Note: the PDK is modified. The flow below ran on IHP SG13G2 with a modified .lib file, in which the cells' delays, pin capacitances and power were randomly rescaled. The results are therefore not those of the original IHP SG13G2. The other PDK files (.lef, .gds, wire RC) are unchanged.

`src/rtl/write_stage_if.sv`:
```
// rtl/write_stage_if.sv - execute-to-write handshake interface
//
// Carries one instruction result from the execute stage to the write stage.
// The write stage drives hold back to stall execute while a store is pending.
//   pc                    instruction address of the retiring instruction
//   adjustment            store address offset added to the base register
//   destination_value     register write value, or store data
//   destination           target register index (may exceed the file depth)
//   flags                 condition flags produced by the instruction
//   destination_is_memory 1 = store to memory, 0 = register write
//   has_flushed           1 = first instruction fetched after a redirect
//   is_valid              instruction present this cycle
//   hold                  write stage cannot accept (driven by write stage)
interface i_execute_to_write;
    logic [31:0] pc;
    logic [31:0] adjustment;
    logic [31:0] destination_value;
    logic [7:0]  destination;
    logic [3:0]  flags;
    logic        destination_is_memory;
    logic        has_flushed;
    logic        is_valid;
    logic        hold;

    modport write_in (
        input  pc, adjustment, destination_value, destination, flags,
        input  destination_is_memory, has_flushed, is_valid,
        output hold
    );

    modport execute_out (
        output pc, adjustment, destination_value, destination, flags,
        output destination_is_memory, has_flushed, is_valid,
        input  hold
    );
endinterface

```
`src/rtl/write_stage.sv`:
```
// rtl/write_stage.sv - retire stage: register file, PC/flags update, store issue
//
// Retires instructions from execute into the architectural register file.
// Index NR-1 is Flags, NR-2 is PC, index 0 always reads zero.
// Optional feature macro: WRITE_STAGE_RETIRE_COUNT_EN adds the retired counter.
// Ports:
//   clock, reset_n   clock and asynchronous active-low reset
//   ew               instruction from execute (write_in modport), hold back
//   registers        architectural register file, to the read stage
//   is_pc_changing   one-cycle pulse when a retired instruction redirects PC
//   mem_address      store address
//   mem_data         store data
//   mem_write        store request, held until mem_ack
//   mem_ack          store acknowledge, only looked at while a store waits
//   retired          (macro only) count of processed instructions
module write_stage #(
    parameter int          NR       = 4,
    parameter logic [31:0] RESET_PC = 32'h0,
    parameter int          PC_STEP  = 4
) (
    input  logic                 clock,
    input  logic                 reset_n,
    i_execute_to_write.write_in  ew,
    output logic [NR-1:0][31:0]  registers,
    output logic                 is_pc_changing,
    output logic [31:0]          mem_address,
    output logic [31:0]          mem_data,
    output logic                 mem_write,
    input  logic                 mem_ack
`ifdef WRITE_STAGE_RETIRE_COUNT_EN
    ,
    output logic [31:0]          retired
`endif
);

    localparam int PC_IDX    = NR - 2;
    localparam int FLAGS_IDX = NR - 1;

    localparam logic [1:0] RUN      = 2'd0;
    localparam logic [1:0] MEM_WAIT = 2'd1;
    localparam logic [1:0] DRAIN    = 2'd2;

    logic [1:0]  state;
    logic        hold;
    logic        accept;
    logic        process;
    logic        is_store;
    logic        is_branch;
    logic [31:0] store_base;

    // Hold is a pure function of state so execute never sees a
    // combinational path from its own is_valid back to hold.
    assign hold    = (state == MEM_WAIT);
    assign ew.hold = hold;

    assign accept    = ew.is_valid && !hold;
    // In DRAIN only the first post-redirect instruction is real work;
    // everything fetched down the wrong path is dropped.
    assign process   = accept && ((state != DRAIN) || ew.has_flushed);
    assign is_store  = ew.destination_is_memory;
    assign is_branch = !is_store && (ew.destination == 8'(PC_IDX));

    // Store base register; out-of-range indices and index 0 read as zero.
    always_comb begin
        store_base = '0;
        for (int i = 1; i < NR; i++) begin
            if (ew.destination == 8'(i)) begin
                store_base = registers[i];
            end
        end
    end

    always_ff @(posedge clock or negedge reset_n) begin
        if (!reset_n) begin
            registers         <= '0;
            registers[PC_IDX] <= RESET_PC;
            state             <= RUN;
            is_pc_changing    <= 1'b0;
            mem_write         <= 1'b0;
            mem_address       <= '0;
            mem_data          <= '0;
`ifdef WRITE_STAGE_RETIRE_COUNT_EN
            retired           <= '0;
`endif
        end else begin
            is_pc_changing <= 1'b0;
            if (state == MEM_WAIT) begin
                if (mem_ack) begin
                    mem_write <= 1'b0;
                    state     <= RUN;
                end
            end else if (process) begin
`ifdef WRITE_STAGE_RETIRE_COUNT_EN
                retired <= retired + 32'd1;
`endif
                registers[FLAGS_IDX][3:0] <= ew.flags;
                if (is_branch) begin
                    registers[PC_IDX] <= ew.destination_value;
                    is_pc_changing    <= 1'b1;
                    state             <= DRAIN;
                end else begin
                    registers[PC_IDX] <= ew.pc + 32'(PC_STEP);
                    state             <= is_store ? MEM_WAIT : RUN;
                end
                if (is_store) begin
                    mem_address <= store_base + ew.adjustment;
                    mem_data    <= ew.destination_value;
                    mem_write   <= 1'b1;
                end
                // Full-word write issued after the flags nibble so an
                // explicit write to Flags wins over the flags update.
                for (int i = 1; i < NR; i++) begin
                    if (i != PC_IDX && !is_store && ew.destination == 8'(i)) begin
                        registers[i] <= ew.destination_value;
                    end
                end
            end
        end
    end

endmodule

```
`src/flat_wrapper.sv`:
```
// flat-port wrapper written by rule: the top's interface ports become plain ports
module write_stage_flat 
#(
    parameter int          NR       = 4,
    parameter logic [31:0] RESET_PC = 32'h0,
    parameter int          PC_STEP  = 4
)
  (clock, reset_n, registers, is_pc_changing, mem_address, mem_data, mem_write, mem_ack, ew_pc, ew_adjustment, ew_destination_value, ew_destination, ew_flags, ew_destination_is_memory, ew_has_flushed, ew_is_valid, ew_hold);
  i_execute_to_write ew_i ();
  input  logic clock;
  input  logic reset_n;
  output logic [NR-1:0][31:0] registers;
  output logic is_pc_changing;
  output logic [31:0] mem_address;
  output logic [31:0] mem_data;
  output logic mem_write;
  input  logic mem_ack;
  input wire logic [$bits(ew_i.pc)-1:0] ew_pc;
  input wire logic [$bits(ew_i.adjustment)-1:0] ew_adjustment;
  input wire logic [$bits(ew_i.destination_value)-1:0] ew_destination_value;
  input wire logic [$bits(ew_i.destination)-1:0] ew_destination;
  input wire logic [$bits(ew_i.flags)-1:0] ew_flags;
  input wire logic [$bits(ew_i.destination_is_memory)-1:0] ew_destination_is_memory;
  input wire logic [$bits(ew_i.has_flushed)-1:0] ew_has_flushed;
  input wire logic [$bits(ew_i.is_valid)-1:0] ew_is_valid;
  output wire logic [$bits(ew_i.hold)-1:0] ew_hold;
  assign ew_i.pc = ew_pc;
  assign ew_i.adjustment = ew_adjustment;
  assign ew_i.destination_value = ew_destination_value;
  assign ew_i.destination = ew_destination;
  assign ew_i.flags = ew_flags;
  assign ew_i.destination_is_memory = ew_destination_is_memory;
  assign ew_i.has_flushed = ew_has_flushed;
  assign ew_i.is_valid = ew_is_valid;
  assign ew_hold = ew_i.hold;
  write_stage #(.NR(NR), .RESET_PC(RESET_PC), .PC_STEP(PC_STEP)) u_core (.clock(clock), .reset_n(reset_n), .ew(ew_i), .registers(registers), .is_pc_changing(is_pc_changing), .mem_address(mem_address), .mem_data(mem_data), .mem_write(mem_write), .mem_ack(mem_ack));
endmodule
```
`config.mk`:
```
export PLATFORM = ihp-sg13g2
export DESIGN_NAME = write_stage_flat
export DESIGN_NICKNAME = d
export VERILOG_FILES = /design/src/rtl/write_stage_if.sv /design/src/rtl/write_stage.sv /design/src/flat_wrapper.sv
export SDC_FILE = /design/constraint.sdc
export NUM_CORES = 1
export LEC_CHECK = 0
export BUFFER_PORTS_ARGS = -buffer_cell sg13g2_buf_2
export CORE_MARGIN = 25
export CORE_UTILIZATION = 50
export CTS_CLUSTER_DIAMETER = 120
export DETAILED_ROUTE_END_ITERATION = 8
export GPL_ROUTABILITY_DRIVEN = 0
export LIB_FILES = /design/modified/sg13g2_stdcell_typ_1p20V_25C.lib
export PLACE_DENSITY_LB_ADDON = 0.08
export SLEW_MARGIN = 20
export SYNTH_ARGS = -nofsm -noshare
export SYNTH_HDL_FRONTEND = slang
export SYNTH_SLANG_ARGS = --single-unit
```
`constraint.sdc`:
```
create_clock -name clock -period 6.86 [get_ports clock]
set_clock_uncertainty 0.2 [all_clocks]
set_input_delay 1.029 -clock clock [delete_from_list [all_inputs] [get_ports clock]]
set_output_delay 1.029 -clock clock [all_outputs]
set_load 0.005 [all_outputs]
```
`ihp-sg13g2_excerpts/config.mk`:
```
# Some lines of ihp-sg13g2/config.mk
# A value set with ?= is a default, which the design's own settings replace.
export DONT_USE_CELLS += \
sg13g2_lgcp_1 \
sg13g2_sighold \
sg13g2_slgcp_1 \
sg13g2_dfrbp_2
export CORE_MARGIN ?= 17.5
export PLACE_DENSITY ?= 0.65
export MIN_ROUTING_LAYER    ?= Metal2
export MAX_ROUTING_LAYER    ?= Metal5
```
`ihp-sg13g2_excerpts/tech.lef`:
```
# Some lines of ihp-sg13g2/lef/sg13g2_tech.lef
LAYER Metal1
  TYPE ROUTING ;
  DIRECTION HORIZONTAL ;
  PITCH 0.42 ;
  WIDTH 0.16 ;
END Metal1
LAYER Metal2
  TYPE ROUTING ;
  DIRECTION VERTICAL ;
  PITCH 0.48 ;
  WIDTH 0.20 ;
END Metal2
LAYER Metal3
  TYPE ROUTING ;
  DIRECTION HORIZONTAL ;
  PITCH 0.42 ;
  WIDTH 0.20 ;
END Metal3
LAYER Metal4
  TYPE ROUTING ;
  DIRECTION VERTICAL ;
  PITCH 0.48 ;
  WIDTH 0.20 ;
END Metal4
LAYER Metal5
  TYPE ROUTING ;
  DIRECTION HORIZONTAL ;
  PITCH 0.42 ;
  WIDTH 0.20 ;
END Metal5
# Some lines of ihp-sg13g2/lef/sg13g2_stdcell.lef
SITE CoreSite
  CLASS CORE ;
  SIZE 0.48 BY 3.78 ;
END CoreSite
```
`ihp-sg13g2_excerpts/setRC.tcl`:
```
# Some lines of ihp-sg13g2/setRC.tcl
# kohm/um and pF/um, for estimates until the routed wires are extracted.
set_layer_rc -layer Metal2 -resistance 2.53519E-03 -capacitance 1.69121E-04
set_layer_rc -layer Metal3 -resistance 1.54329E-03 -capacitance 1.82832E-04
set_layer_rc -layer Metal4 -resistance 6.31424E-04 -capacitance 1.66454E-04
set_layer_rc -layer Metal5 -resistance 6.84051E-04 -capacitance 8.57431E-05
set_wire_rc -signal -resistance 2.07259E-03 -capacitance 1.73072E-04
set_wire_rc -clock -resistance 2.48603E-03 -capacitance 1.44812E-04
```
`ihp-sg13g2_excerpts/modified/cells.lib`:
```
/* modified .lib (not the original values) */
/* Excerpt of the modified library that the flow read. It holds, for a selection of cell families,
   the type with the most total area after synthesis (run 1). Some cells of the worst setup path
   after layout (run 1) are included. Delay tables are given for some arcs of that path, cut to the
   rows and columns near its slews and loads. Where several tables fit an arc's edges, the slowest
   sets its delay; tables that set no delay on this path are left out. The other tables are samples,
   cut to their first index points. Other cells, attributes and tables are omitted. */
/* /design/modified/sg13g2_stdcell_typ_1p20V_25C.lib (modified) */
library (sg13g2_stdcell_typ_1p20V_25C) {
  delay_model : table_lookup;
  capacitive_load_unit (1,pf);
  leakage_power_unit : "1pW";
  time_unit : "1ns";
  voltage_unit : "1V";
  nom_voltage : 1.2;
  power_lut_template (POWER_7x7ds1) {
    variable_1 : input_transition_time;
    variable_2 : total_output_net_capacitance;
  }
  lu_table_template (TIMING_DELAY_7x7ds1) {
    variable_1 : input_net_transition;
    variable_2 : total_output_net_capacitance;
  }
  power_lut_template (passive_POWER_7x1ds1) {
    variable_1 : input_transition_time;
  }
  cell (sg13g2_a21oi_1) {
    area : 9.072;
    cell_leakage_power : 282.758;
    pin (Y) {
      direction : "output";
      function : "!((A1*A2)+B1)";
    }
    pin (A1) {
      direction : "input";
      capacitance : 0.00298378;
    }
    pin (A2) {
      direction : "input";
      capacitance : 0.003019;
    }
    pin (B1) {
      direction : "input";
      capacitance : 0.00284951;
    }
  }
  cell (sg13g2_a221oi_1) {
    area : 14.5152;
    pin (Y) {
      direction : "output";
      function : "!((A1*A2)+(B1*B2)+C1)";
      timing () {
        related_pin : "B2";
        timing_sense : negative_unate;
        timing_type : combinational;
        when : "(A1 * !A2 * B1 * !C1)";
        cell_rise (TIMING_DELAY_7x7ds1) {
          index_1 ("0.0186, 0.0966, 0.174, 0.3294");
          index_2 ("0.001, 0.0234");
          values ( \
            "0.0826487, 0.236313", \
            "0.104926, 0.259944", \
            "0.121267, 0.280543", \
            "0.146345, 0.320312" \
          );
        }
      }
    }
    pin (A1) {
      direction : "input";
      capacitance : 0.00293688;
    }
    pin (A2) {
      direction : "input";
      capacitance : 0.00297245;
    }
    pin (B1) {
      direction : "input";
      capacitance : 0.00289528;
    }
    pin (B2) {
      direction : "input";
      capacitance : 0.00299038;
    }
    pin (C1) {
      direction : "input";
      capacitance : 0.00282734;
    }
  }
  cell (sg13g2_and2_1) {
    area : 9.072;
    cell_leakage_power : 235.313;
    pin (X) {
      direction : "output";
      function : "(A*B)";
      timing () {
        related_pin : "A";
        timing_sense : positive_unate;
        timing_type : combinational;
        cell_rise (TIMING_DELAY_7x7ds1) {
          index_1 ("0.0186, 0.0966, 0.174");
          index_2 ("0.001, 0.0234");
          values ( \
            "0.0729272, 0.14859", \
            "0.108336, 0.18507", \
            "0.131572, 0.209215" \
          );
        }
      }
    }
    pin (A) {
      direction : "input";
      capacitance : 0.00231373;
    }
    pin (B) {
      direction : "input";
      capacitance : 0.00230787;
    }
  }
  cell (sg13g2_buf_1) {
    area : 7.2576;
    cell_leakage_power : 133.484;
    pin (X) {
      direction : "output";
      function : "A";
      timing () {
        related_pin : "A";
        timing_sense : positive_unate;
        timing_type : combinational;
        cell_rise (TIMING_DELAY_7x7ds1) {
          index_1 ("0.0966, 0.174, 0.3294");
          index_2 ("0.001, 0.0234, 0.039, 0.0648");
          values ( \
            "0.103718, 0.186535, 0.241094, 0.330862", \
            "0.129735, 0.213474, 0.267929, 0.357849", \
            "0.166135, 0.25338, 0.307732, 0.397246" \
          );
        }
      }
    }
    pin (A) {
      direction : "input";
      capacitance : 0.00233129;
    }
  }
  cell (sg13g2_dfrbpq_1) {
    area : 48.9888;
    cell_leakage_power : 704.512;
    pin (Q) {
      direction : "output";
      function : "IQ";
      timing () {
        related_pin : "CLK";
        timing_sense : non_unate;
        timing_type : rising_edge;
        cell_rise (TIMING_DELAY_7x7ds1) {
          index_1 ("0.0186, 0.0966, 0.174");
          index_2 ("0.001, 0.0234, 0.039");
          values ( \
            "0.110982, 0.157305, 0.188059", \
            "0.137657, 0.184388, 0.215225", \
            "0.155882, 0.202527, 0.233356" \
          );
        }
      }
    }
    pin (CLK) {
      direction : "input";
      capacitance : 0.00252041;
      internal_power () {
        rise_power (passive_POWER_7x1ds1) {
          index_1 ("0.0186, 0.0966");
          values ( \
            "0.012041, 0.0116199" \
          );
        }
      }
    }
    pin (D) {
      direction : "input";
      capacitance : 0.00129185;
    }
    pin (RESET_B) {
      direction : "input";
      capacitance : 0.00462886;
    }
    ff (IQ,IQN) {
      clear : "RESET_B'";
      clocked_on : "CLK";
      next_state : "D";
    }
  }
  cell (sg13g2_inv_1) {
    area : 5.4432;
    cell_leakage_power : 137.347;
    pin (Y) {
      direction : "output";
      function : "!(A)";
      timing () {
        related_pin : "A";
        timing_sense : negative_unate;
        timing_type : combinational;
        cell_fall (TIMING_DELAY_7x7ds1) {
          index_1 ("0.174, 0.3294, 0.6408");
          index_2 ("0.001, 0.0234");
          values ( \
            "0.0685532, 0.206577", \
            "0.0869966, 0.275862", \
            "0.11229, 0.378205" \
          );
        }
      }
    }
    pin (A) {
      direction : "input";
      capacitance : 0.00278143;
    }
  }
  cell (sg13g2_mux2_1) {
    area : 18.144;
    cell_leakage_power : 411.386;
    pin (X) {
      direction : "output";
      function : "(!S*A0)+(S*A1)";
      timing () {
        related_pin : "S";
        timing_sense : positive_unate;
        timing_type : combinational;
        when : "(!A0 * A1)";
        cell_rise (TIMING_DELAY_7x7ds1) {
          index_1 ("0.174, 0.3294");
          index_2 ("0.001, 0.0234, 0.039");
          values ( \
            "0.159957, 0.242998, 0.294345", \
            "0.200437, 0.286315, 0.337793" \
          );
        }
      }
      internal_power () {
        related_pin : "S";
        rise_power (POWER_7x7ds1) {
          index_1 ("0.0186, 0.0966");
          index_2 ("0.001, 0.0234, 0.039");
          values ( \
            "0.00980291, 0.010214, 0.0102437", \
            "0.00970426, 0.0100945, 0.0101575" \
          );
        }
      }
    }
    pin (A0) {
      direction : "input";
      capacitance : 0.00269713;
    }
    pin (A1) {
      direction : "input";
      capacitance : 0.00279807;
    }
    pin (S) {
      direction : "input";
      capacitance : 0.0048988;
    }
  }
  cell (sg13g2_nand2_1) {
    area : 7.2576;
    cell_leakage_power : 130.805;
    pin (Y) {
      direction : "output";
      function : "!(A*B)";
    }
    pin (A) {
      direction : "input";
      capacitance : 0.00251076;
    }
    pin (B) {
      direction : "input";
      capacitance : 0.00259096;
    }
  }
  cell (sg13g2_nand2b_1) {
    area : 9.072;
    pin (Y) {
      direction : "output";
      function : "!(!A_N*B)";
      timing () {
        related_pin : "B";
        timing_sense : negative_unate;
        timing_type : combinational;
        cell_rise (TIMING_DELAY_7x7ds1) {
          index_1 ("0.0186, 0.0966");
          index_2 ("0.001, 0.0234, 0.039");
          values ( \
            "0.0219716, 0.0760092, 0.112485", \
            "0.0439649, 0.112416, 0.149798" \
          );
        }
      }
    }
    pin (A_N) {
      direction : "input";
      capacitance : 0.0019507;
    }
    pin (B) {
      direction : "input";
      capacitance : 0.00263207;
    }
  }
  cell (sg13g2_nor2_1) {
    area : 7.2576;
    cell_leakage_power : 156.725;
    pin (Y) {
      direction : "output";
      function : "!(A+B)";
      timing () {
        related_pin : "B";
        timing_sense : negative_unate;
        timing_type : combinational;
        cell_rise (TIMING_DELAY_7x7ds1) {
          index_1 ("0.0186, 0.0966");
          index_2 ("0.0234, 0.039, 0.0648");
          values ( \
            "0.213213, 0.327631, 0.515852", \
            "0.258049, 0.372594, 0.561541" \
          );
        }
      }
    }
    pin (A) {
      direction : "input";
      capacitance : 0.00215888;
    }
    pin (B) {
      direction : "input";
      capacitance : 0.00207253;
    }
  }
  cell (sg13g2_o21ai_1) {
    area : 9.072;
    cell_leakage_power : 188.694;
    pin (Y) {
      direction : "output";
      function : "!((A1+A2)*B1)";
      timing () {
        related_pin : "A2";
        timing_sense : negative_unate;
        timing_type : combinational;
        cell_rise (TIMING_DELAY_7x7ds1) {
          index_1 ("0.0186, 0.0966");
          index_2 ("0.001, 0.0234");
          values ( \
            "0.0655019, 0.242328", \
            "0.0984451, 0.282231" \
          );
        }
      }
    }
    pin (A1) {
      direction : "input";
      capacitance : 0.0023938;
    }
    pin (A2) {
      direction : "input";
      capacitance : 0.00237183;
    }
    pin (B1) {
      direction : "input";
      capacitance : 0.00227884;
    }
  }
  cell (sg13g2_or2_1) {
    area : 9.072;
    cell_leakage_power : 195.321;
    pin (X) {
      direction : "output";
      function : "(A+B)";
    }
    pin (A) {
      direction : "input";
      capacitance : 0.00212313;
    }
    pin (B) {
      direction : "input";
      capacitance : 0.00197552;
    }
  }
  cell (sg13g2_or3_1) {
    area : 12.7008;
    pin (X) {
      direction : "output";
      function : "(A+B+C)";
      timing () {
        related_pin : "B";
        timing_sense : positive_unate;
        timing_type : combinational;
        cell_fall (TIMING_DELAY_7x7ds1) {
          index_1 ("0.0186, 0.0966");
          index_2 ("0.001, 0.0234");
          values ( \
            "0.171663, 0.272146", \
            "0.209404, 0.310246" \
          );
        }
      }
    }
    pin (A) {
      direction : "input";
      capacitance : 0.00223104;
    }
    pin (B) {
      direction : "input";
      capacitance : 0.00217376;
    }
    pin (C) {
      direction : "input";
      capacitance : 0.00206665;
    }
  }
  cell (sg13g2_tielo) {
    area : 7.2576;
    cell_leakage_power : 145.777;
    pin (L_LO) {
      direction : "output";
      function : "0";
    }
  }
  cell (sg13g2_xnor2_1) {
    area : 14.5152;
    cell_leakage_power : 338.895;
    pin (Y) {
      direction : "output";
      function : "!(A^B)";
      timing () {
        related_pin : "B";
        timing_sense : positive_unate;
        timing_type : combinational;
        when : "A";
        cell_fall (TIMING_DELAY_7x7ds1) {
          index_1 ("0.0186, 0.0966, 0.174");
          index_2 ("0.001, 0.0234");
          values ( \
            "0.0589907, 0.133816", \
            "0.0852456, 0.162049", \
            "0.102293, 0.180046" \
          );
        }
      }
      internal_power () {
        related_pin : "B";
        rise_power (POWER_7x7ds1) {
          index_1 ("0.0186, 0.0966");
          index_2 ("0.001, 0.0234");
          values ( \
            "0.0108183, 0.0107734", \
            "0.0103598, 0.0105742" \
          );
        }
      }
    }
    pin (A) {
      direction : "input";
      capacitance : 0.00455365;
    }
    pin (B) {
      direction : "input";
      capacitance : 0.00412153;
    }
  }
}
```
# results with the modified .lib
Yosys cells after proc, flatten, opt, wreduce, memory -nomap -nowiden --
Cells that the tools add are included.
Storage, ports and cells: register bits 164, input port bits 114, output and inout port bits 195, logic and storage cells 51
Cells by class: add/sub/neg operators 2, equal/unequal tests 6, muxes and demuxes 17, bitwise logic cells 1, reduce and logical (&&, ||, !) cells 16
Operators with widths (count):
- 32-bit 2-to-1 mux | 4
- 32-bit by 3-bit adder with 32-bit output (second input constant) | 1
- 32-bit adder | 1
- 8-bit by 2-bit equality test with 1-bit output (second input constant) | 2
- 3-bit AND reduction | 4
- 8-bit by 1-bit equality test with 1-bit output (second input constant) | 1
- 1-bit 2-to-1 mux | 8
- 2-bit 2-to-1 mux | 4
- 1-bit logical AND | 5
- 4-bit 2-to-1 mux | 1
- 2-bit inequality test (second input constant) | 2
- 2-bit AND reduction | 2
- 2-bit nonzero test | 2
- 2-bit by 1-bit equality test with 1-bit output (second input constant) | 1
- 1-bit logical NOT | 2
- 1-bit logical OR | 1
- 1-bit inverter | 1

Longest topological paths before layout --
Gate-level depths: netlist (run 1).
depth after elaboration 6, depth in mapped cells 18

Least setup slack after synthesis (run 1) --
No wires, ideal clock.
path type input port to flip-flop, start in ew_pc[5], end reg u_core.registers[95] (netlist name), setup time 0.084 ns, arrival time 3.416 ns, required time 6.576 ns, slack 3.160 ns, stages 18, path buffers 4, cells stage by stage and4_1 buf_8 and4_2 and4_1 nand4_1 nor2_2 and4_1 buf_8 and4_1 buf_8 and4_2 and3_1 buf_2 nand4_1 nor2_2 xor2_1 nand3b_1 nand3_1
Between the ends: longest elaborated chain between the ends 2
RTL lines:
- from (decl) | RTL line flat_wrapper.sv:18 | input wire logic [$bits(ew_i.pc)-1:0] ew_pc;
- 32-bit by 3-bit adder with 32-bit output | RTL line write_stage.sv:102 | registers[PC_IDX] <= ew.pc + 32'(PC_STEP);
- 32-bit 2-to-1 mux | RTL line write_stage.sv:97 | if (is_branch) begin
- to (signal, indexed assignment) | RTL line write_stage.sv:96 | registers[FLAGS_IDX][3:0] <= ew.flags;
- to (signal, indexed assignment) | RTL line write_stage.sv:98 | registers[PC_IDX] <= ew.destination_value;
- to (signal, indexed assignment) | RTL line write_stage.sv:102
- to (decl) | RTL line write_stage.sv:24 | output logic [NR-1:0][31:0] registers,
No other way between the ends. A chain may end at the register's enable or synchronous reset.

Final worst setup path (run 1) --
start in ew_destination[0], end reg u_core.mem_address[31]
Between the ends: longest elaborated chain between the ends 5
RTL lines:
- from (decl) | RTL line flat_wrapper.sv:21 | input wire logic [$bits(ew_i.destination)-1:0] ew_destination;
- 8-bit by 1-bit equality test with 1-bit output | RTL line write_stage.sv:67 | if (ew.destination == 8'(i)) begin
- 32-bit 2-to-1 mux (2 in series) | RTL line write_stage.sv:67
- 32-bit 2-to-1 mux * | RTL line write_stage.sv:67
- 32-bit adder * | RTL line write_stage.sv:106 | mem_address <= store_base + ew.adjustment;
- to (signal assigned) | RTL line write_stage.sv:106
- to (decl) | RTL line write_stage.sv:26 | output logic [31:0] mem_address,
Mark *: on every way between the ends. The rest lies on a longest branch, timed or not.

Use of the excerpt's cells after synthesis (run 1) --
Instances and area:
- dfrbpq_1 | count 164, area of all instances 8034.2 µm²
- mux2_1 | count 150, area of all instances 2721.6 µm²
- xnor2_1 | count 63, area of all instances 914.5 µm²
- nand2_1 | count 111, area of all instances 805.6 µm²
- o21ai_1 | count 84, area of all instances 762.0 µm²
- a21oi_1 | count 64, area of all instances 580.6 µm²
- buf_1 | count 79, area of all instances 573.4 µm²
- nor2_1 | count 74, area of all instances 537.1 µm²
- and2_1 | count 31, area of all instances 281.2 µm²
- a221oi_1 | count 17, area of all instances 246.8 µm²
- inv_1 | count 24, area of all instances 130.6 µm²
- or2_1 | count 10, area of all instances 90.7 µm²
- nand2b_1 | count 9, area of all instances 81.6 µm²
- or3_1 | count 5, area of all instances 63.5 µm²
- tielo | count 1, area of all instances 7.3 µm²
- types not in the excerpt (19) | count 157, area of all instances 1858.9 µm²
- all cells | count 1043, area of all instances 17689.5 µm²

Slew, load and delay along the final worst setup path (run 1) --
With extracted wires. A load is pins plus wire; the timer also models wire resistance, so a delay can differ from the table's value at that load.
Start of the path: path type input port to flip-flop, arrival at the input port 1.0290 ns
Arc by arc:
- buf_2 | arc A -> X, edge in and out rise -> rise, input wire delay 0.0001 ns, slew at the input 0.0002 ns, load capacitance 0.0454 pF, cell delay 0.1433 ns, output arrival 1.1724 ns
- buf_1 | arc A -> X, edge in and out rise -> rise, input wire delay 0.0006 ns, slew at the input 0.1259 ns, load capacitance 0.0420 pF, cell delay 0.2612 ns, output arrival 1.4343 ns
- buf_1 | arc A -> X, edge in and out rise -> rise, input wire delay 0.0009 ns, slew at the input 0.2203 ns, load capacitance 0.0511 pF, cell delay 0.3212 ns, output arrival 1.7564 ns
- buf_1 | arc A -> X, edge in and out rise -> rise, input wire delay 0.0014 ns, slew at the input 0.2665 ns, load capacitance 0.0571 pF, cell delay 0.3540 ns, output arrival 2.1117 ns
- buf_1 | arc A -> X, edge in and out rise -> rise, input wire delay 0.0006 ns, slew at the input 0.2964 ns, load capacitance 0.0386 pF, cell delay 0.2974 ns, output arrival 2.4097 ns
- mux2_1 | arc S -> X, edge in and out rise -> rise, input wire delay 0.0007 ns, slew at the input 0.2042 ns, load capacitance 0.0035 pF, cell delay 0.1772 ns, output arrival 2.5876 ns
- a22oi_1 | arc B1 -> Y, edge in and out rise -> fall, input wire delay 0.0000 ns, slew at the input 0.0412 ns, load capacitance 0.0080 pF, cell delay 0.0591 ns, output arrival 2.6468 ns
- nor2_1 | arc B -> Y, edge in and out fall -> rise, input wire delay 0.0001 ns, slew at the input 0.0721 ns, load capacitance 0.0240 pF, cell delay 0.2483 ns, output arrival 2.8952 ns
- inv_1 | arc A -> Y, edge in and out rise -> fall, input wire delay 0.0005 ns, slew at the input 0.2670 ns, load capacitance 0.0070 pF, cell delay 0.1248 ns, output arrival 3.0204 ns
- nand2b_1 | arc B -> Y, edge in and out fall -> rise, input wire delay 0.0001 ns, slew at the input 0.0905 ns, load capacitance 0.0042 pF, cell delay 0.0520 ns, output arrival 3.0725 ns
- a21oi_1 | arc A1 -> Y, edge in and out rise -> fall, input wire delay 0.0000 ns, slew at the input 0.0379 ns, load capacitance 0.0029 pF, cell delay 0.0422 ns, output arrival 3.1147 ns
- or3_1 | arc B -> X, edge in and out fall -> fall, input wire delay 0.0000 ns, slew at the input 0.0310 ns, load capacitance 0.0053 pF, cell delay 0.1970 ns, output arrival 3.3118 ns
- nor3_1 | arc C -> Y, edge in and out fall -> rise, input wire delay 0.0000 ns, slew at the input 0.0535 ns, load capacitance 0.0124 pF, cell delay 0.2153 ns, output arrival 3.5271 ns
- o21ai_1 | arc A1 -> Y, edge in and out rise -> fall, input wire delay 0.0001 ns, slew at the input 0.2388 ns, load capacitance 0.0191 pF, cell delay 0.2263 ns, output arrival 3.7535 ns
- a221oi_1 | arc B2 -> Y, edge in and out fall -> rise, input wire delay 0.0002 ns, slew at the input 0.1703 ns, load capacitance 0.0035 pF, cell delay 0.1384 ns, output arrival 3.8921 ns
- nor3_1 | arc B -> Y, edge in and out rise -> fall, input wire delay 0.0000 ns, slew at the input 0.0949 ns, load capacitance 0.0048 pF, cell delay 0.0842 ns, output arrival 3.9763 ns
- xnor2_1 | arc B -> Y, edge in and out fall -> fall, input wire delay 0.0000 ns, slew at the input 0.0551 ns, load capacitance 0.0030 pF, cell delay 0.0780 ns, output arrival 4.0544 ns
- o21ai_1 | arc A2 -> Y, edge in and out fall -> rise, input wire delay 0.0000 ns, slew at the input 0.0361 ns, load capacitance 0.0020 pF, cell delay 0.0811 ns, output arrival 4.1355 ns
At the end point: arrival time 4.1355 ns, required time 7.0533 ns, slack 2.9179 ns

# results with the modified .lib
==> results of run 1 <==
-- metal layers --
metal | vias up | part of all wire [%] | track usage (%)
Metal1 | 4370 | - | -
Metal2 | 3913 | 50 | 24.78
Metal3 | 114 | 48 | 18.15
Metal4 | 0 | 1.7 | 0
Metal5 | - | 0 | 0
-- power by group through the flow --
stage | sequential [µW] | combinational [µW] | clock [µW]
after floorplan | 1750 | 219 | 0
after global placement | 1770 | 517 | 0
after detailed placement | 1770 | 524 | 0
after CTS | 1760 | 524 | 1330
after global routing | 1770 | 566 | 1380
final | 1750 | 517 | 1320
-- flip-flops by register name, summed over array words and instances, names as in the netlist --
| signal | cells |
|---|---|
| u_core.is_pc_changing | 1 |
| u_core.state | 2 |
| u_core.mem_address | 32 |
| u_core.mem_write | 1 |
| u_core.registers | 96 |
| u_core.mem_data | 32 |
-- logic make-up (layout without fill, tap and decap cells) --
group	after synthesis	after routing	share of synthesized area [%]
compound gates	201	201	11.33
xor+xnor	89	89	7.303
other cells	1	32	0.04103
buf+inv	123	442	5.446
flops	164	164	45.42
mux	150	150	15.39
simple gates	315	315	15.08
-- final timing paths --
| path | from | to | slack (ps) | cells after the start |
|---|---|---|---|---|
| setup / recovery | ew_destination[0] | u_core.mem_address[31] | 2920 | 18 |
| hold / removal | u_core.mem_address[28] | u_core.mem_address[28] | 9 | 2 |
| setup reg to reg | u_core.registers[106] | u_core.mem_address[31] | 4300 | 14 |
| hold reg to reg | u_core.mem_address[28] | u_core.mem_address[28] | 9 | 2 |
| max in group asynchronous | reset_n | u_core.registers[41] | 4460 | 6 |
| min in group asynchronous | reset_n | u_core.registers[89] | 550 | 1 |
-- cells in the final DEF (no fill, tap or decap), types with 13 or more instances in the layout --
cell / Yosys / final
nand2_1: 111 / 111
nor2_1: 74 / 74
nor3_1: 14 / 14
buf_16: 0 / 16
buf_8: 4 / 33
tielo: 1 / 32
mux2_1: 150 / 150
buf_2: 11 / 280
a221oi_1: 17 / 17
nand3_1: 22 / 22
xor2_1: 26 / 26
a22oi_1: 23 / 23
a21oi_1: 64 / 64
xnor2_1: 63 / 63
o21ai_1: 84 / 84
a21o_1: 13 / 13
and2_1: 31 / 31
buf_1: 79 / 88
inv_1: 24 / 24
dfrbpq_1: 164 / 164
-- layout make-up --
cell class	instances	area, µm²	area share, %
multi-input cells	755	8686	39.89
flip-flops and latches	164	8034	36.90
repair buffers	364	3143	14.43
clock buffers	53	1540	7.075
tie cells	32	232.2	1.067
inverters	25	137.9	0.6333
-- critical path: stages --
cell and delay [ps]:
buf_2 140, buf_1 260, buf_1 320, buf_1 350, buf_1 300, mux2_1 180
a22oi_1 60, nor2_1 250, inv_1 120, nand2b_1 50, a21oi_1 40, or3_1 200
nor3_1 220, o21ai_1 230, a221oi_1 140, nor3_1 80, xnor2_1 80, o21ai_1 80
-- per-stage QoR --
stage	utilization, %	hold slack [ps]
global placement	58.35	2.491
detailed placement	58.35	6.776
global route	62.79	22.57
CTS	62.79	14.10
finish	62.79	9.189
floorplan	-	1.290
==> run_results.csv, run 1 <==
group,metric,value,unit
status,status,"finished with violations",
status,violations,"fanout limit",
global_route,grt_overflow_total,0,
logic_synthesis,synth_common_cells,"dfrbpq_1, mux2_1, nand2_1",
sta,final-hold-violation-count,0,
power,pwr-share-clk,36.8,%
sta,drv_fanout,1,
sta,setup_viol,0,
route,metal2_length,23.43,mm
floorplanning,die_height,238.1,µm
route,drt-wirelength-per-cell,33.36,µm
cts,root_buffer,"buf_8",
route,vias_per_cell,6.028,
sta,rsz0062_at_grt,"no",
logic_synthesis,ys_seq_area_share,45.42,%
logic_synthesis,ys_seq_elements,164,
global_route,track_usage,10.58,%
logic_synthesis,yosysTopAreaCell,"dfrbpq_1",
sta,period_share,57.47,%
placed_design,place_inst,1340,
cts,hold_buffers,0,
power,internal-power,2984,µW
placed_design,place_area,20230,µm²
route,routed-wl-metal3,22.24,mm
critical_path,crit_path_max_fanout,8,
floorplanning,start_util,51.02,%
placed_design,hpwl,38.70,mm
floorplanning,fp.coreArea,34670,µm²
logic_synthesis,yosysWarnings,1,
route,drtAntennaViolNets,0,
floorplanning,die_x,238.1,µm
cts,cts_buffers,49,
cts,cts_tree,"built",
route,routed_wirelength,46.47,mm
power,switchingPower,607.8,µW
route,route.detailed.drc,0,
final_layout,layout.nets,1505,
logic_synthesis,syn_area_per_cell,16.96,µm²
sta,max_freq,253.7,MHz
final_layout,finalNonFillerCells,1393,
cts,cts_htree_levels,5,
critical_path,cp-end-kind,"register",
floorplanning,tap-cell-count,0,
final_layout,syn_to_final_growth,23.08,%
route,drt_iter0_markers,493,
sta,slew_violations,0,
global_route,grt_max_degree,17,
final_layout,antennaDiodeCount,0,
power,vdd_drop_max,0.003554,V
logic_synthesis,yosysMostFrequentCell,"dfrbpq_1",
global_route,antenna_found_initial,0,
floorplanning,ios,309,
run,drv_cap,0,
final_layout,drive_gt1_share,24.05,%
floorplanning,dieArea,56690,µm²
power,combPwrFrac,14.4,%
min_path,min_path_type,"register to register",
sta,setup_ws,2918,ps
sta,fin_crit,3942,ps
logic_synthesis,synth_area_leaders,"dfrbpq_1, mux2_1, xnor2_1, nand2_1, o21ai_1",
global_route,grt_pass1_vias,8859,
global_route,grt_pass1_wl,67.63,mm
logic_synthesis,synth_area,17690,µm²
route,routed-wl-metal4,797,µm
route,vias,8397,
route,drt_first_pass_iters,4,
sta,relSlewSlack,74.85,%
critical_path,critical_path_class,"input port to register",
logic_synthesis,synth_cells,1043,
logic_synthesis,yosys_most_used_dff,"dfrbpq_1",
final_layout,finalInstanceArea,21770,µm²
floorplanning,row_count,49,
cts,postCtsSetupRepairBufs,0,
cts,clock_sinks,164,
cts,clk_pin_slew,30,ps
power,power,3594,µW
critical_path,crit_arrival,4140,ps
cts,clk_latency,490,ps
critical_path,cp.required,7050,ps
power,leakage,2.063,µW
cts,clk_path_buf_depth,3,
critical_path,start_kind,"input port",
sta,worst_slew_pin_slew,630.7,ps
logic_synthesis,synthDistinctLibCells,34,
cts,cts_resized,0,
placed_design,port_buffers,276,
power,seqPwrFrac,48.8,%
placed_design,post-place-ws,2489,ps
final_layout,fill_cells,1827,
sta,setup_tns,0,ps
power,p_sw_share,16.91,%
logic_synthesis,yosysTopAreaCellShare,45.42,%
power,powerDensity,165.0,nW/µm²
Power figures use the tool's default switching activity.
==> inputs of run 2 (changes only) <==
Clock period 6.86 ns to 3.65 ns, I/O delays scaled along.
# results with the modified .lib
==> run 2 against run 1 <==
Compared with the run above: the run still ends with fanout limit unresolved; setup slack got worse by 2200 ps; die area did not move; non-clock buffer count rose by 15; register-to-register slack got worse by 3300 ps; worst hold slack improved by 1.3 ps; critical path type unchanged; highest routed layer unchanged.
==> run_results.csv, run 2 (synthesis gave the netlist of run 1 again) <==
group,metric,value,unit
route,route.detailed.drc,0,
global_route,grt_max_degree,17,
critical_path,reg2reg_slack,1040,ps
sta,max_freq,339.0,MHz
floorplanning,dieArea,56690,µm²
global_route,grt_pass1_vias,9015,
placed_design,place_inst,1355,
sta,final-hold-violation-count,0,
cts,cts_htree_levels,5,
critical_path,crit_arrival,3150,ps
min_path,min_to,"u_core.mem_address[15]",
placed_design,port_buffers,276,
cts,clk_latency,490,ps
global_route,grt_pass1_wl,67.62,mm
route,drt_iter0_markers,529,
final_layout,drive_gt1_share,24.79,%
critical_path,critical_path_class,"input port to register",
floorplanning,tap-cell-count,0,
floorplanning,ios,309,
route,top_layer_used,"Metal4",
route,routed_wirelength,46.15,mm
min_path,holdPathStages,2,
cts,cts_tree,"built",
route,vias_per_cell,6.013,
final_layout,final_cell_mix,"buf_2, dfrbpq_1, mux2_1, nand2_1, buf_1",
cts,cts_buffers,49,
cts,postCtsSetupRepairBufs,0,
route,drt-wirelength-per-cell,32.78,µm
floorplanning,row_count,49,
sta,setup_tns,0,ps
sta,relSlewSlack,84.86,%
floorplanning,die_x,238.1,µm
sta,period_share,80.82,%
cts,hold_buffers,0,
power,powerDensity,307.9,nW/µm²
critical_path,r2r_cells,14,
final_layout,multi_input_area,8686,µm²
sta,setup_viol,0,
floorplanning,die_height,238.1,µm
route,routed-wl-metal4,1.104,mm
final_layout,regMostFlops,"u_core.registers",
final_layout,largest_register_ffs,96,
critical_path,cp.required,3850,ps
final_layout,antennaDiodeCount,0,
global_route,track_usage,10.57,%
route,drt_first_pass_iters,5,
run,drv_cap,0,
final_layout,fill_cells,1798,
critical_path,cp-end-kind,"register",
route,metal2_length,23.96,mm
route,drtAntennaViolNets,0,
sta,worst_slew_pin_slew,379.6,ps
cts,clk_path_buf_depth,3,
status,status,"finished with violations",
sta,fin_crit,2950,ps
global_route,antenna_found_initial,0,
final_layout,layout.nets,1520,
global_route,grt_overflow_total,0,
route,routed-wl-metal3,21.09,mm
placed_design,hpwl,38.67,mm
final_layout,final_common_cell,"buf_2",
floorplanning,start_util,51.02,%
power,vdd_drop_max,0.005893,V
min_path,min_path_type,"register to register",
final_layout,syn_to_final_growth,24.02,%
critical_path,crit_path_max_fanout,8,
min_path,hold_start,"u_core.mem_address[15]",
final_layout,seq_area,8034,µm²
status,violations,"fanout limit",
final_layout,finalNonFillerCells,1408,
critical_path,worstReg2RegStart,"u_core.registers[74]",
sta,drv_fanout,1,
power,leakage,2.046,µW
cts,root_buffer,"buf_8",
critical_path,timing.rr.end,"u_core.mem_address[31]",
route,vias,8466,
critical_path,start_kind,"input port",
sta,slew_violations,0,
floorplanning,fp.coreArea,34670,µm²
sta,rsz0062_at_grt,"no",
cts,clk_pin_slew,40,ps
cts,clock_sinks,164,
final_layout,reg_top3,"u_core.registers (96), u_core.mem_address (32), u_core.mem_data (32)",
cts,cts_resized,0,
-- run 2: worst max-delay path by stage --
stage,cells after the start,endpoint,startpoint,slack (ps)
2_1_floorplan,18,u_core.registers[95],ew_pc[5],430
4_1_cts,17,u_core.mem_address[31],ew_destination[0],690
5_1_grt,16,u_core.mem_address[31],ew_destination[0],350
3_5_place_dp,17,u_core.mem_address[31],ew_destination[0],160
6_report,17,u_core.mem_address[31],ew_destination[0],700
3_3_place_gp,16,u_core.mem_address[31],ew_destination[0],210
-- run 2: critical path, stage by stage --
cell      delay (ps)
buf_2             80
nor2b_1          340
buf_1            310
buf_1            190
a22oi_1           90
nor2_1           200
inv_1            160
nor2_1           100
o21ai_1           80
and2_1            90
or3_1            180
nor3_1           180
o21ai_1          210
a221oi_1         140
nor3_1            90
xnor2_1           80
o21ai_1           80
-- run 2: area by class of cell --
class | instances | area share (%)
Timing Repair Buffer | 379 | 15.08
Inverter | 25 | 0.6285
Multi-Input combinational cell | 755 | 39.59
Clock buffer | 53 | 7.021
Sequential cell | 164 | 36.62
Tie cell | 32 | 1.059
-- run 2: metrics by stage --
step                      power, µW  setup WS (ps)  hold slack (ps)  area (µm²)  util (%)
after floorplan                3703          431.8            1.290       17920         -
after global placement         4299          210.4            3.447       20400     58.83
after detailed placement       4319          160.5            6.369       20400     58.83
after CTS                      6786          693.9            13.39       21940     63.28
after global routing           6979          346.1            22.37       21940     63.28
final                          6755          699.9            10.51       21940     63.28
-- run 2: per-layer routing --
metal | track usage, % | vias up
Metal1 | - | 4385
Metal2 | 25.77 | 3924
Metal3 | 17.35 | 157
Metal4 | 0 | 0
Metal5 | 0 | -
-- run 2: where the power goes --
part | switching (µW) | internal, µW | total, µW
registers | 140 | 3150 | 3290
logic | 402 | 583 | 985
clock network | 592 | 1880 | 2480
==> inputs of run 3 (changes only) <==
Clock period 3.65 ns to 2.9 ns, I/O delays scaled along.
# results with the modified .lib
==> run 3 against run 2 <==
Compared with the run above: setup slack worse by 590 ps; combinational power increased by 37%; wire length is 3.0% higher; final area grew 7.8%; final cell count grew 10%; the run still ends with fanout limit unresolved; sequential cell count is the same; core utilization increased by 4.9 points; non-clock buffer count grew 144; largest cell class unchanged; global-route usage increased by 0.29 points; critical endpoint is now u_core.registers[95].
==> run_results.csv, run 3 (synthesis gave the netlist of run 1 again) <==
group,metric,value,unit
floorplanning,ios,309,
global_route,track_usage,10.86,%
floorplanning,row_count,49,
global_route,grt_pass1_wl,70.26,mm
placed_design,post-place-ws,-300.6,ps
floorplanning,start_util,51.02,%
final_layout,largest_register_ffs,96,
critical_path,crit_arrival,3000,ps
sta,max_freq,358.3,MHz
floorplanning,die_x,238.1,µm
floorplanning,die_height,238.1,µm
route,routed_wirelength,47.53,mm
power,leakage,1.811,µW
critical_path,start_kind,"input port",
sta,fin_crit,2791,ps
final_layout,fill_cells,1708,
critical_path,r2r_cells,14,
cts,clock_sinks,164,
route,drt_first_pass_iters,4,
critical_path,critPathMaxStageDelay,450,ps
power,powerDensity,364.3,nW/µm²
cts,cts_htree_levels,5,
floorplanning,dieArea,56690,µm²
cts,cts_buffers,49,
critical_path,path_depth,16,
sta,drv_fanout,1,
route,drt_iter0_markers,555,
final_layout,final_common_cell,"buf_2",
global_route,grt_overflow_total,0,
critical_path,critPathLaunch,"ew_pc[4]",
critical_path,cp_num_buf_inv,2,
cts,clk_latency,490,ps
min_path,hold_start,"u_core.mem_address[26]",
sta,worst_slew_pin_slew,395.2,ps
status,status,"finished with violations",
cts,cts_tree,"built",
min_path,min_path_type,"register to register",
status,violations,"fanout limit",
final_layout,drive_gt1_share,24.23,%
critical_path,critical_path_class,"input port to register",
final_layout,regMostFlops,"u_core.registers",
final_layout,syn_to_final_growth,33.68,%
route,drt-wirelength-per-cell,30.62,µm
critical_path,reg2reg_slack,330,ps
final_layout,antennaDiodeCount,0,
sta,relSlewSlack,84.24,%
floorplanning,tap-cell-count,0,
sta,period_share,96.25,%
cts,clk_path_buf_depth,3,
cts,clk_pin_slew,30,ps
final_layout,final_cell_mix,"buf_2, dfrbpq_1, buf_1, mux2_1, nand2_1",
global_route,antenna_found_initial,0,
critical_path,crit_path_max_fanout,4,
critical_path,cp-end-kind,"register",
placed_design,place_area,21330,µm²
route,vias,8965,
critical_path,endpoint,"u_core.registers[95]",
sta,setup_viol,0,
floorplanning,fp.coreArea,34670,µm²
critical_path,timing.rr.end,"u_core.mem_address[31]",
global_route,grt_max_degree,17,
critical_path,cp_slowest_cell,"dlygate4sd3_1",
cts,root_buffer,"buf_8",
final_layout,multi_input_area,8687,µm²
run,drv_cap,0,
sta,final-hold-violation-count,0,
critical_path,crit_chain,"buf_2 > and4_1 > and4_2 > and4_2 > nand4_1 > nor2_2 > and4_1 > and4_1 > and4_2 > and3_1 > nand4_1 > nor2_2 > xor2_1 > nand3b_1 > nand3_1 > dlygate4sd3_1",
placed_design,hpwl,39.37,mm
route,drtAntennaViolNets,0,
power,vdd_drop_max,0.009651,V
critical_path,cp.required,3110,ps
final_layout,finalInstanceArea,23650,µm²
route,route.detailed.drc,0,
critical_path,cp_top_family,"simple AND/OR/NAND/NOR gates",
final_layout,reg_top3,"u_core.registers (96), u_core.mem_address (32), u_core.mem_data (32)",
placed_design,port_buffers,276,
final_layout,seq_area,8034,µm²
final_layout,layout.nets,1664,
global_route,grt_pass1_vias,9375,
route,vias_per_cell,5.776,
sta,setup_ws,108.8,ps
sta,slew_violations,0,
critical_path,worstReg2RegStart,"u_core.registers[103]",
==> run 3: cell types whose count changed in the layout (fill, tap and decap cells not counted), sizes merged <==
cell,delta
dlygate4sd3,+47
buf,+97
==> run 3: cell type report <==
type | instances | area share, %
flip-flops and latches | 164 | 33.97
clock buffers | 53 | 6.514
tie cells | 32 | 0.9820
repair buffers | 523 | 21.21
inverters | 25 | 0.5831
multi-input cells | 755 | 36.73
==> run 3: through the flow <==
step	hold WS (ps)	util, %	total power (µW)	TNS [ps]	std cells
floorplan	1.290	-	4661	-48.09	1074
global placement	2.446	61.52	5455	-703.0	1451
detailed placement	7.171	61.52	5473	-1331	1451
CTS	0.08304	68.08	8634	0	1549
global route	4.957	68.21	8901	-10.16	1552
finish	11.14	68.21	8616	0	1552
==> run 3: what timing repair did <==
| item | 4_1_cts | 5_1_grt |
|---|---|---|
| gates resized for setup | 0 | 2 |
| endpoints found under the setup margin | 0 | 2 |
| endpoints found under the hold margin | 125 | 2 |
| setup buffers | 0 | 1 |
| hold buffers | 45 | 2 |
==> run 3: power breakdown <==
part	switching, µW	total, µW	internal (µW)
Combinational	531	1350	816
Sequential	184	4150	3970
Clock	746	3120	2370
Total	1460	8620	7150
==> run 3: metal layers <==
metal	routed length, µm	global-route usage (%)	vias up
Metal1	-	-	4680
Metal2	24380	26.11	4108
Metal3	21880	18.04	172
Metal4	1243	0.1131	5
Metal5	27	0	-
==> run 3: worst register-to-register path: stages, from the launching register on <==
cell	delay, ps
dfrbpq_1	140
mux2_1	160
mux2_1	230
nand3_1	80
a221oi_1	80
or4_1	290
a221oi_1	140
a221oi_1	130
nor3_1	210
nor3_1	140
o21ai_1	250
a221oi_1	100
nor3_1	180
xnor2_1	100
o21ai_1	70
==> run 3: how the worst min path moves through the flow <==
stage                        endpoint  slack, ps  cells past startpoint
2_1_floorplan   u_core.mem_address[1]          1                      2
3_3_place_gp   u_core.mem_address[26]          2                      2
4_1_cts        u_core.mem_address[30]       0.08                      4
6_report       u_core.mem_address[26]         10                      2
3_5_place_dp   u_core.mem_address[30]          7                      2
5_1_grt        u_core.mem_address[28]          5                      4
